`config.mk`:
```
export PLATFORM = asap7
export DESIGN_NAME = btn_conditioner
export DESIGN_NICKNAME = d
export VERILOG_FILES = /design/src/rtl/btn_cond_pkg.sv /design/src/rtl/db_chan.sv /design/src/rtl/btn_conditioner.sv
export SDC_FILE = /design/constraint.sdc
export NUM_CORES = 1
export LEC_CHECK = 0
export BUFFER_PORTS_ARGS = -buffer_cell BUFx2_ASAP7_75t_R
export CELL_PAD_IN_SITES_DETAIL_PLACEMENT = 1
export CELL_PAD_IN_SITES_GLOBAL_PLACEMENT = 1
export CORE_MARGIN = 1
export CORE_UTILIZATION = 30
export CORNER = BC
export DETAILED_ROUTE_END_ITERATION = 16
export GPL_TIMING_DRIVEN = 0
export PLACE_DENSITY = 0.51
export SETUP_SLACK_MARGIN = 15.0
export SYNTH_ARGS = -nofsm -noshare
export SYNTH_HDL_FRONTEND = slang
export SYNTH_SLANG_ARGS = --single-unit
```
`constraint.sdc`:
```
# times in ps, capacitances in fF
create_clock -name iCLK_50 -period 280 [get_ports iCLK_50]
set_input_delay 42 -clock iCLK_50 [delete_from_list [all_inputs] [get_ports iCLK_50]]
set_output_delay 42 -clock iCLK_50 [all_outputs]
set_load 5 [all_outputs]
```
`src/rtl/btn_cond_pkg.sv`:
```
`default_nettype none
// +--------------------------------------------------------------------+
// | btn_cond_pkg : shared FSM state type and defaults for btn_conditioner |
// | Rev 1.0                                                              |
// +--------------------------------------------------------------------+
package btn_cond_pkg;

  typedef enum logic [1:0] {
    IDLE    = 2'd0,
    PRESSED = 2'd1,
    REPEAT  = 2'd2
  } btn_state_e;

  localparam int unsigned C_DB_DEFAULT  = 500000;    // 10 ms at 50 MHz
  localparam int unsigned C_REP_DEFAULT = 12500000;  // 250 ms at 50 MHz
  localparam int unsigned C_NUM_BTN     = 2;
  localparam int unsigned C_NUM_SW      = 4;

endpackage
`default_nettype wire

```
`src/rtl/db_chan.sv`:
```
`default_nettype none
// +--------------------------------------------------------------------+
// | db_chan : 2-flop synchronizer, stable counter and debounced level    |
// | Rev 1.0                                                              |
// +--------------------------------------------------------------------+
module db_chan
  import btn_cond_pkg::*;
#(
  parameter int unsigned cDB = C_DB_DEFAULT
) (
  input  logic clk_i,
  input  logic rst_ni,
  input  logic raw_i,
  output logic lvl_o,
  output logic tog_o
);

  localparam int unsigned CW = $clog2(cDB + 1);

  logic [1:0]    sync_q;
  logic          lvl_q, lvl_d;
  logic [CW-1:0] cnt_q, cnt_d;
  logic          tog;

  always_ff @(posedge clk_i or negedge rst_ni) begin
    if (!rst_ni) begin
      sync_q <= 2'b00;
      lvl_q  <= 1'b0;
      cnt_q  <= '0;
    end else begin
      sync_q <= {sync_q[0], raw_i};
      lvl_q  <= lvl_d;
      cnt_q  <= cnt_d;
    end
  end

  // Any cycle that agrees with the current level restarts the count.
  always_comb begin
    lvl_d = lvl_q;
    cnt_d = '0;
    tog   = 1'b0;
    if (sync_q[1] != lvl_q) begin
      if (cnt_q == CW'(cDB - 1)) begin
        tog   = 1'b1;
        lvl_d = ~lvl_q;
      end else begin
        cnt_d = cnt_q + CW'(1);
      end
    end
  end

  assign lvl_o = lvl_q;
  assign tog_o = tog;

endmodule
`default_nettype wire

```
`src/rtl/btn_conditioner.sv`:
```
`default_nettype none
// +--------------------------------------------------------------------+
// | btn_conditioner : debounces 2 buttons + 4 switches, press strobes    |
// | Optional auto-repeat enabled by defining BTN_COND_REPEAT_EN. Rev 1.0 |
// +--------------------------------------------------------------------+
module btn_conditioner
  import btn_cond_pkg::*;
#(
  parameter int unsigned cDB  = C_DB_DEFAULT,
  parameter int unsigned cREP = C_REP_DEFAULT
) (
  input  logic       iCLK_50,
  input  logic       iRST_N,
  input  logic [1:0] iBTN,
  input  logic [3:0] iSW,
  output logic [1:0] oBTN_LVL,
  output logic [1:0] oBTN_PULSE,
  output logic [3:0] oSW
);

  localparam int unsigned NCH = C_NUM_BTN + C_NUM_SW;

  logic [NCH-1:0]      raw_w, lvl_w, tog_w;
  logic [C_NUM_SW-1:0] sw_tog_unused;
  logic                unused_cfg;

  assign raw_w = {iSW, iBTN};

  for (genvar c = 0; c < NCH; c++) begin : g_chan
    db_chan #(.cDB(cDB)) u_db (
      .clk_i  (iCLK_50),
      .rst_ni (iRST_N),
      .raw_i  (raw_w[c]),
      .lvl_o  (lvl_w[c]),
      .tog_o  (tog_w[c])
    );
  end

  assign oBTN_LVL = lvl_w[C_NUM_BTN-1:0];
  assign oSW      = lvl_w[NCH-1:C_NUM_BTN];

  // Switches need no edge strobe; cREP is only consumed by the repeat timer.
  assign sw_tog_unused = tog_w[NCH-1:C_NUM_BTN];
  assign unused_cfg    = ^{sw_tog_unused, cREP};

`ifdef BTN_COND_REPEAT_EN
  localparam int unsigned REP_W = (cREP > 1) ? $clog2(cREP) : 1;
`endif

  for (genvar b = 0; b < C_NUM_BTN; b++) begin : g_btn
    btn_state_e st_q, st_d;
    logic       pulse_q, pulse_d;
    logic       rise_w, fall_w;

    // Edge events come from the channel's next-level decision so the strobe
    // lands in the same cycle as the level change.
    assign rise_w = tog_w[b] & ~lvl_w[b];
    assign fall_w = tog_w[b] &  lvl_w[b];

`ifdef BTN_COND_REPEAT_EN
    logic [REP_W-1:0] rep_q, rep_d;

    always_ff @(posedge iCLK_50 or negedge iRST_N) begin
      if (!iRST_N) rep_q <= '0;
      else         rep_q <= rep_d;
    end
`endif

    always_ff @(posedge iCLK_50 or negedge iRST_N) begin
      if (!iRST_N) begin
        st_q    <= IDLE;
        pulse_q <= 1'b0;
      end else begin
        st_q    <= st_d;
        pulse_q <= pulse_d;
      end
    end

    always_comb begin
      st_d    = st_q;
      pulse_d = 1'b0;
`ifdef BTN_COND_REPEAT_EN
      rep_d   = rep_q;
`endif
      case (st_q)
        IDLE: begin
          if (rise_w) begin
            st_d    = PRESSED;
            pulse_d = 1'b1;
`ifdef BTN_COND_REPEAT_EN
            rep_d   = '0;
`endif
          end
        end
        PRESSED, REPEAT: begin
          if (fall_w) begin
            st_d  = IDLE;
`ifdef BTN_COND_REPEAT_EN
            rep_d = '0;
`endif
          end
`ifdef BTN_COND_REPEAT_EN
          else if (rep_q == REP_W'(cREP - 1)) begin
            st_d    = REPEAT;
            pulse_d = 1'b1;
            rep_d   = '0;
          end else begin
            rep_d = rep_q + REP_W'(1);
          end
`endif
        end
        default: st_d = IDLE;
      endcase
    end

    assign oBTN_PULSE[b] = pulse_q;
  end

endmodule
`default_nettype wire

```
Yosys cells after proc, flatten, opt, wreduce, memory -nomap -nowiden:

Cells that the tools add are included.

* register bits after elaboration: 138
* input port bits: 8
* logic and storage cells: 96
* output and inout bits: 8

* reduce and logical (&&, ||, !) cells: 12
* equal/unequal tests: 20
* bitwise operators: 10
* mux-type cells: 26
* $add $sub $neg: 6

Operators with widths (count)
* 2-to-1 mux 19 bit: 12
* adder 19 x 1 -> 19 bit (second input constant): 6
* equality test 19 bit (second input constant): 6
* AND reduction 2 bit: 8
* 2-to-1 mux 1 bit: 8
* 2-to-1 mux 2 bit: 4
* inequality test 2 bit (second input constant): 4
* one-hot mux 2 bit (2 select lines): 2
* inequality test 1 bit: 6
* inverter 1 bit: 6
* AND 1 bit: 4
* equality test 2 x 1 -> 1 bit (second input constant): 2
* equality test 2 bit (second input constant): 2
* zero test 2 bit: 2
* OR reduction 2 bit: 2

Logic depth before layout (Yosys ltp):

Gate-level depths: netlist (run 1).

* depth after elaboration: 6
* gate-level depth with buffers: 6
* depth with buffers taken out: 4

By module:

Synthesis (run 1) repeated with hierarchy kept, for this count alone.

* cells, all modules: 619
* area total of the unflattened synthesis: 98.167 um2

Modules (own cells, without submodules)
* db_chan: cells each 100, instances 6, sequential area each 8.340 um2, area each 15.936 um2
* btn_conditioner: cells each 19, instances 1, sequential area each 1.516 um2, area each 2.552 um2

Worst setup path after synthesis (run 1):

OpenSTA, ideal clock, no wires.

* path kind: register to register
* start: register g_chan[5].u_db.cnt_q[0]
* end: register g_chan[5].u_db.cnt_q[15]
* library setup time: 14.8 ps
* stages on the path, launching flop included: 7
* arrival time: 193.7 ps
* slack: 71.5 ps
* path buffers: 2
* period minus slack after synthesis: 208.5 ps
* data required time: 265.2 ps
* cells stage by stage: DFFASRHQNx1 > OR5x1 > BUFx3 > OR4x1 > BUFx3 > OAI21x1 > OA211x2

* word-level cells in the longest chain between the ends: 3
* elaborated cells on any way between the ends: 4
* those cells by class: 1 x add/sub; 1 x eq/ne; 2 x mux

RTL lines
* from (decl): RTL line db_chan.sv:22 `logic [CW-1:0] cnt_q, cnt_d;`
* from (signal assigned): RTL line db_chan.sv:33 `cnt_q <= cnt_d;`
* adder 19 x 1 -> 19 bit or equality test 19 bit (tied branches): RTL line db_chan.sv:47, db_chan.sv:43
* 2-to-1 mux 19 bit (*): RTL line db_chan.sv:43 `if (cnt_q == CW'(cDB - 1)) begin`
* 2-to-1 mux 19 bit (*): RTL line db_chan.sv:42 `if (sync_q[1] != lvl_q) begin`
* named net g_chan[5].u_db.cnt_d[15]: RTL line db_chan.sv:22

The timed path passes the listed nets; every way through them passes the cells marked *.
A chain may end at the register's enable or synchronous reset.

Final worst setup path (run 1):

Ends and elaborated chain as after synthesis.

==> run metrics, run 1 <==
status finished clean; HP Class in -> reg; remaining antenna violation count 0; clk_skew 5.08 ps; FP Rows 67; RR Startpoint g_chan[5].u_db.cnt_q[0]; Ports 16; number of global-route vias before repair 6,354; sequential fraction of the synthesis area 0.510; sw frac 0.262; CTS tree done; P_sw 0.000361 W; synthesized instance count 648; via density per instance 6.65; max_cap viols 0; crit path cell chain OR5x1 > BUFx3 > OR4x1 > BUFx3 > OAI21x1 > OA211x2; 1st-pass router iterations 4; Max FO, Critical Path 10; routed wl M4 73 um; share of power burned in registers 0.328; share of cells above drive strength 1 0.261; GPL Wtd Cong 0.523; maximum root-to-sink buffer count 2; Final min period 226 ps; largest net degree at the start of global routing 55; Critical Path RT 327 ps; die height 20.4 um; htree depth 4; final wirelength 1850 um; Gate power share 0.061; Pleak 54.4 nW; post-CTS sizing 0; setup TNS 0 ps; VDD IR max 4390 uV; Finish-stage setup viols 0; fin cells 986; CTS buffer count 17; syn avg cell area 0.156 um2; power density over the cells 11,500 nW/um2; TritonCTS sink count 136; Distinct cells, synth 28; Int Power 0.00102 W; post-route DRC violation count 0; clock tree root buffer cell BUFx4; GRT Overall Usage 0.0565; core area 331 um2; placed instance count 934; Buffers on Ports 15; cell area after synthesis 101 um2; Clock power frac 0.611; Hold Worst Slack 10.6 ps; setup bufs post-CTS 0; # diodes 0; final worst path period share 0.807; Worst setup startpoint g_chan[5].u_db.cnt_q[0]; Initial Utilization 0.305; max incr delay on CP 54 ps; startpoint types register; first-pass GRT wire length 3060 um; Slew @ Worst Pin 95.6 ps; M2 WL 784 um; via count 6,555; Crit path arrival time 273 ps; Layout area overhead 18.6%; CP delay by family, top simple AND/OR/NAND/NOR gates; WL M3 967 um; routed len/inst 1.87 um; critical path capture point type register; Post-CTS Hold Buffers 20; clk slew on worst S/H paths 15 ps; Final nets 848; synth warn 1; Die W 20.4 um; GRT overflow 0; most frequent CP cell BUFx3; Pwr Total 0.00138 W; Seq cells post-synth 136; Final HPWL DP 1270 um; Fmax 4430 MHz; CP bufs+invs 2; Die ar. 415 um2; Slew Viols, Final 0; max_slew headroom 0.701; DRT iter0 DRCs 156; critical setup path kind reg -> reg; Worst-Skew Late Latency 65 ps; critical path's slowest cell DFFASRHQNx1; RSZ-0062 raised after global routing no; Final Hold Fails 0; hold path start iSW[2]
[metrics by stage]
stage / worst slack (ps) / utilization / instance area (um2)
floorplan: 71.5 / - / 107
global placement: 56.5 / 0.338 / 112
detailed placement: 58.9 / 0.340 / 113
CTS: 54.2 / 0.362 / 120
global route: 46.1 / 0.362 / 120
finish: 54.1 / 0.362 / 120
[power by group through the flow]
| stage | clock [W] | combinational, W | sequential, W |
|---|---|---|---|
| 6_report | 0.000841 | 0.0000837 | 0.000452 |
| 5_1_grt | 0.000879 | 0.0000898 | 0.000453 |
| 4_1_cts | 0.000857 | 0.0000838 | 0.000452 |
| 3_5_place_dp | 0 | 0.0000774 | 0.000461 |
| 3_3_place_gp | 0 | 0.0000726 | 0.000461 |
| 2_1_floorplan | 0 | 0.0000521 | 0.000460 |
[cell usage after synthesis (all sizes together)]
master / n / area share
OAI21: 43 / 0.050
TIEHI: 1 / 0.00043
XOR2: 19 / 0.030
INV: 68 / 0.029
AND2: 25 / 0.022
NOR3: 7 / 0.011
OR5: 25 / 0.029
AOI21: 3 / 0.0035
AND5: 2 / 0.0023
OR3: 48 / 0.042
XNOR2: 8 / 0.013
AOI211: 1 / 0.0017
OR4: 33 / 0.033
OA31: 5 / 0.011
BUF: 32 / 0.025
NOR2: 9 / 0.0078
AO21: 5 / 0.0043
OA21: 8 / 0.0081
NAND2: 42 / 0.036
DFFASRHQN: 136 / 0.51
AND3: 62 / 0.054
OR2: 25 / 0.022
AO31: 9 / 0.021
AND4: 11 / 0.011
OA211: 21 / 0.024
[cell usage in the layout (no fill, tap or decap), types with 11 or more instances in the layout]
master and n:
XOR2x2 19, BUFx2 63, OR4x1 33, NAND2x1 42, AND2x2 25, OAI21x1 43, BUFx10 16, OR2x2 25
OR5x1 25, DFFASRHQNx1 136, AND4x1 11, OR3x1 47, INVx1 68, AND3x1 62, TIEHIx1 136, OA211x2 21
[final timing paths]
kind | end | slack (ps) | cells after the start
worst max-delay path | g_chan[5].u_db.cnt_q[15] | 54 | 6
worst min-delay path | g_chan[4].u_db.sync_q[0] | 11 | 4
worst max register to register | g_chan[5].u_db.cnt_q[15] | 54 | 6
worst min register to register | g_chan[1].u_db.sync_q[1] | 29 | 1
max in group asynchronous | g_chan[0].u_db.sync_q[1] | 191 | 4
min in group asynchronous | g_btn[1].pulse_q | 11 | 3
[flip-flops by register name (all words and copies together), names as in the netlist]
register            flops
g_btn.st_q              2
g_chan.u_db.lvl_o       6
g_btn.pulse_q           2
g_chan.u_db.cnt_q     114
g_chan.u_db.sync_q     12
[metal layers]
layer  global-route usage  part of all wire
M4                 0.0181             0.040
M5                 0.0123             0.011
M7                      0                 0
M2                  0.128              0.42
M3                  0.117              0.52
M6                      0                 0
[worst min-delay path, cell delays in order]
cell and delay [ps]:
BUFx2 10, BUFx2 12, BUFx2 12, BUFx2 12
[cell families (layout without fill, tap and decap cells)]
| kind of cell | after synthesis | in the layout | synth area share |
|---|---|---|---|
| AO/OA/AOI/OAI | 95 | 95 | 0.123 |
| XOR/XNOR | 27 | 27 | 0.0428 |
| buffers and inverters | 100 | 169 | 0.0544 |
| flip-flops | 136 | 136 | 0.510 |
| other | 1 | 136 | 0.000433 |
| AND/OR/NAND/NOR | 289 | 289 | 0.270 |
[area by class of cell]
class                      instances  area (um2)
timing repair buffer              38        3.28
inverter                          68        2.97
sequential                       136        51.6
tie                              136        5.95
tap                              134        3.91
buffer                            32        2.52
clock inverter                     3       0.248
fill                            1824         211
clock buffer                      28        5.48
multi-input combinational        411        44.0
Note: power is estimated with default switching activity, not from simulation.
==> run 2: changes to the inputs <==
clock period = 220 ps   (was 280 ps; I/O delays follow)
==> run metrics, run 2 (synthesis results as in run 1) <==
status finished clean; CTS buffer count 17; fillcell total 1,893; placed instance count 935; VDD IR max 5060 uV; core area 331 um2; critical path's slowest cell DFFASRHQNx1; post-route DRC violation count 0; startpoint types register; Die ar. 415 um2; Fmax 4940 MHz; most frequent CP cell OR5x1; # diodes 0; GRT overflow 0; GPL Wtd Cong 0.508; Pleak 61.2 nW; fin cells 1,037; power density over the cells 13,700 nW/um2; 1st-pass router iterations 4; via density per instance 6.57; clock tree root buffer cell BUFx4; TritonCTS sink count 136; Die W 20.4 um; max incr delay on CP 43 ps; CTS tree done; CP delay by family, top simple AND/OR/NAND/NOR gates; routed len/inst 1.84 um; r2r endpoint g_chan[3].u_db.cnt_q[10]; Initial Utilization 0.305; Slew Viols, Final 0; Top reg by flops g_chan.u_db.cnt_q; max_cap viols 0; Critical Path RT 268 ps; crit path to g_chan[3].u_db.cnt_q[10]; remaining antenna violation count 0; Finish-stage setup viols 0; RSZ-0062 raised after global routing yes; Max FO, Critical Path 10; RR Startpoint g_chan[3].u_db.cnt_q[2]; Final nets 898; die height 20.4 um; critical setup path kind reg -> reg; Final HPWL DP 1280 um; critical path capture point type register; Ports 16; Worst setup startpoint g_chan[3].u_db.cnt_q[2]; largest net degree at the start of global routing 53; Layout area overhead 23.1%; final wirelength 1910 um; Worst R2R Path Depth 5; Crit path arrival time 250 ps; dpl ws -1.44 ps; htree depth 4; Worst Slack Setup Final 17.4 ps; GRT Overall Usage 0.0584; CP bufs+invs 1; DRT iter0 DRCs 175; HP Class in -> async; FP Rows 67; Worst-Skew Late Latency 64 ps; final worst path period share 0.921; number of global-route vias before repair 6,798; clk slew on worst S/H paths 13 ps; setup slack, reg-to-reg 17 ps; Slew @ Worst Pin 82.2 ps; via count 6,816; maximum root-to-sink buffer count 2; Hold Worst Slack 3.56 ps; max reg flops 114; crit path cell chain OR5x1 > BUFx6f > OR5x1 > XOR2x2 > AND2x2; critical path depth 5; max_slew headroom 0.743; Buffers on Ports 15; fin util 0.376; clk_skew 3.84 ps; Final min period 203 ps; most frequent cells in the layout 136 x DFFASRHQNx1, 136 x TIEHIx1, 68 x INVx1; Final Hold Fails 0; first-pass GRT wire length 3170 um; share of cells above drive strength 1 0.306
-- run 2: layout make-up --
cell class	instances	area, um2	area share
Clock buffer	23	4.55	0.0365
Inverter	68	2.97	0.0239
Timing Repair Buffer	88	7.84	0.0630
Buffer	32	2.77	0.0223
Multi-Input combinational cell	411	44.2	0.355
Clock inverter	9	0.729	0.00586
Tap cell	134	3.91	0.0314
Sequential cell	136	51.6	0.414
Tie cell	136	5.95	0.0478
-- run 2: where the power goes --
group	internal (W)	total, W	switching (W)	leakage [nW]
logic	0.0000583	0.000138	0.0000800	42.5
registers	0.000557	0.000565	0.00000869	13.9
clock network	0.000599	0.00100	0.000403	4.84
total	0.00121	0.00171	0.000491	61.2
-- run 2: worst min-delay path by stage --
stage	end	slack, ps	cells past startpoint
floorplan	g_btn[0].pulse_q	16	0
global placement	g_chan[1].u_db.sync_q[1]	31	1
detailed placement	g_chan[1].u_db.sync_q[1]	31	1
CTS	g_chan[1].u_db.sync_q[0]	1	4
global route	g_chan[2].u_db.sync_q[0]	2	4
finish	g_chan[0].u_db.cnt_q[14]	4	4
-- run 2: stage by stage --
step / power (W) / setup TNS, ps / instance area (um2)
floorplan: 0.000651 / 0 / 107
CTS: 0.00172 / 0 / 123
finish: 0.00171 / 0 / 124
global route: 0.00177 / 0 / 124
global placement: 0.000680 / -89.8 / 112
detailed placement: 0.000688 / -5.37 / 113
-- run 2: metal layers --
layer,routed length [um],vias up,track usage
M2,782,4002,0.127
M3,1020,166,0.125
M1,-,2619,-
M5,29,0,0.0143
M6,0,0,0
M4,79,29,0.0175
M7,0,-,0
-- run 2: repair_timing --
action | in CTS | in global routing
gates cloned | 0 | 0
setup endpoints to repair | 44 | 32
setup buffers | 29 | 17
hold buffers | 22 | 2
resized for setup | 5 | 5
endpoints found under the hold margin | 56 | 2
pin swaps | 7 | 5
-- run 2: worst reg2reg max path: cells and delay by family (launching register included) --
family,cells,stage delay (ps)
flops,1,43
buf+inv,1,19
xor+xnor,1,28
simple gates,3,97
==> run 3: changes to the inputs <==
GPL_TIMING_DRIVEN = not set   (was 0)
==> run metrics, run 3 (synthesis results as in run 1) <==
status finished clean; htree depth 4; Top reg by flops g_chan.u_db.cnt_q; Fmax 4960 MHz; Critical Path RT 267 ps; critical setup path kind reg -> reg; most frequent CP cell OR5x2; Max FO, Critical Path 7; clock tree root buffer cell BUFx4; routed len/inst 1.91 um; TritonCTS sink count 136; dpl ws 14.7 ps; startpoint types register; number of global-route vias before repair 6,572; Final min period 202 ps; Worst Slack Setup Final 18.4 ps; setup TNS 0 ps; max reg flops 114; clk_skew 4.25 ps; VDD IR max 5160 uV; Worst-Skew Late Latency 63 ps; final worst path period share 0.916; maximum root-to-sink buffer count 2; placed instance area 113 um2; clk slew on worst S/H paths 12 ps; CTS tree done; # diodes 0; largest net degree at the start of global routing 40; GRT Overall Usage 0.0587; most frequent cells in the layout 136 x DFFASRHQNx1, 136 x TIEHIx1, 68 x INVx1; Die W 20.4 um; Slew Viols, Final 0; final wirelength 1900 um; power density over the cells 13,500 nW/um2; Die ar. 415 um2; Pleak 55.1 nW; Final HPWL DP 1300 um; Initial Utilization 0.305; setup slack, reg-to-reg 18 ps; share of cells above drive strength 1 0.272; critical path capture point type register; Ports 16; max_slew headroom 0.725; RSZ-0062 raised after global routing yes; via density per instance 6.68; crit path cell chain OR5x2 > OR5x2 > XOR2x2 > AND2x2; Final Hold Fails 0; die height 20.4 um; Buffers on Ports 15; CTS buffer count 17; via count 6,628; Crit path arrival time 249 ps; Finish-stage setup viols 0; DRT iter0 DRCs 125; Slew @ Worst Pin 88.0 ps; core area 331 um2; Layout area overhead 18.5%; GPL Wtd Cong 0.542; GRT overflow 0; 1st-pass router iterations 3; fillcell total 1,849; first-pass GRT wire length 3170 um; remaining antenna violation count 0; final instance area 120 um2; HP Class in -> reg; max incr delay on CP 51 ps; Final nets 856; max_cap viols 0; FP Rows 67; post-route DRC violation count 0; critical path's slowest cell OR5x2
==> run 3: changes by cell type in the layout (fill, tap and decap cells not counted), moves of 3 or more <==
cell,delta
OR5x1,-3
BUFx2,-20
BUFx16f,-3
BUFx3,-13
INVx3,-4
OR5x2,+3
==> run 3: final timing paths <==
kind | cells after the start | endpoint | startpoint
setup / recovery | 4 | g_chan[3].u_db.cnt_q[13] | g_chan[3].u_db.cnt_q[3]
hold / removal | 4 | g_chan[1].u_db.sync_q[0] | iBTN[1]
setup reg to reg | 4 | g_chan[3].u_db.cnt_q[13] | g_chan[3].u_db.cnt_q[3]
hold reg to reg | 1 | g_chan[3].u_db.sync_q[1] | g_chan[3].u_db.sync_q[0]
max in group asynchronous | 4 | g_chan[4].u_db.cnt_q[11] | iRST_N
min in group asynchronous | 4 | g_chan[1].u_db.cnt_q[13] | iRST_N
==> run 3: metrics by stage <==
step	utilization	hold slack, ps	cells	power, W
4_1_cts	0.361	0.843	987	0.00164
6_report	0.362	4.05	992	0.00162
2_1_floorplan	-	16.1	783	0.000651
3_3_place_gp	0.340	30.9	933	0.000690
5_1_grt	0.362	0.000534	992	0.00168
3_5_place_dp	0.340	31.3	933	0.000692
==> run 3: per-layer routing <==
metal	global-route usage	up-vias	wire length (um)
M1	-	2535	-
M2	0.135	3896	821
M3	0.119	161	969
M4	0.0166	36	73
M5	0.0155	0	31
M6	0	0	0
M7	0	-	0
==> run 3: what timing repair did <==
| item | CTS | global route |
|---|---|---|
| hold buffers | 23 | 0 |
| endpoints found under the hold margin | 32 | 0 |
| setup buffers | 1 | 5 |
| pin swaps | 2 | 6 |
| cloned | 1 | 0 |
| setup endpoints to repair | 6 | 20 |
| gates resized for setup | 2 | 3 |
==> run 3: critical path: cells and delay by family (launching register included) <==
kind / cells / cell delay (ps)
XOR/XNOR: 1 / 29
flip-flops: 1 / 47
AND/OR/NAND/NOR: 3 / 111
==> run 3: where the power goes <==
part | internal [W] | leakage, nW | total (W) | switching, W
Sequential | 0.000557 | 13.9 | 0.000568 | 0.0000112
Clock | 0.000570 | 4.33 | 0.000930 | 0.000360
Combinational | 0.0000484 | 36.9 | 0.000123 | 0.0000750
Total | 0.00118 | 55.1 | 0.00162 | 0.000446
==> run 3: layout make-up <==
class | instances | area (um2) | area share
clock buffers | 27 | 4.62 | 0.0386
well taps | 134 | 3.91 | 0.0326
tie cells | 136 | 5.95 | 0.0496
inverters | 68 | 2.97 | 0.0248
flip-flops and latches | 136 | 51.6 | 0.430
clock inverters | 2 | 0.146 | 0.00122
multi-input cells | 412 | 44.3 | 0.370
repair buffers | 77 | 6.40 | 0.0534
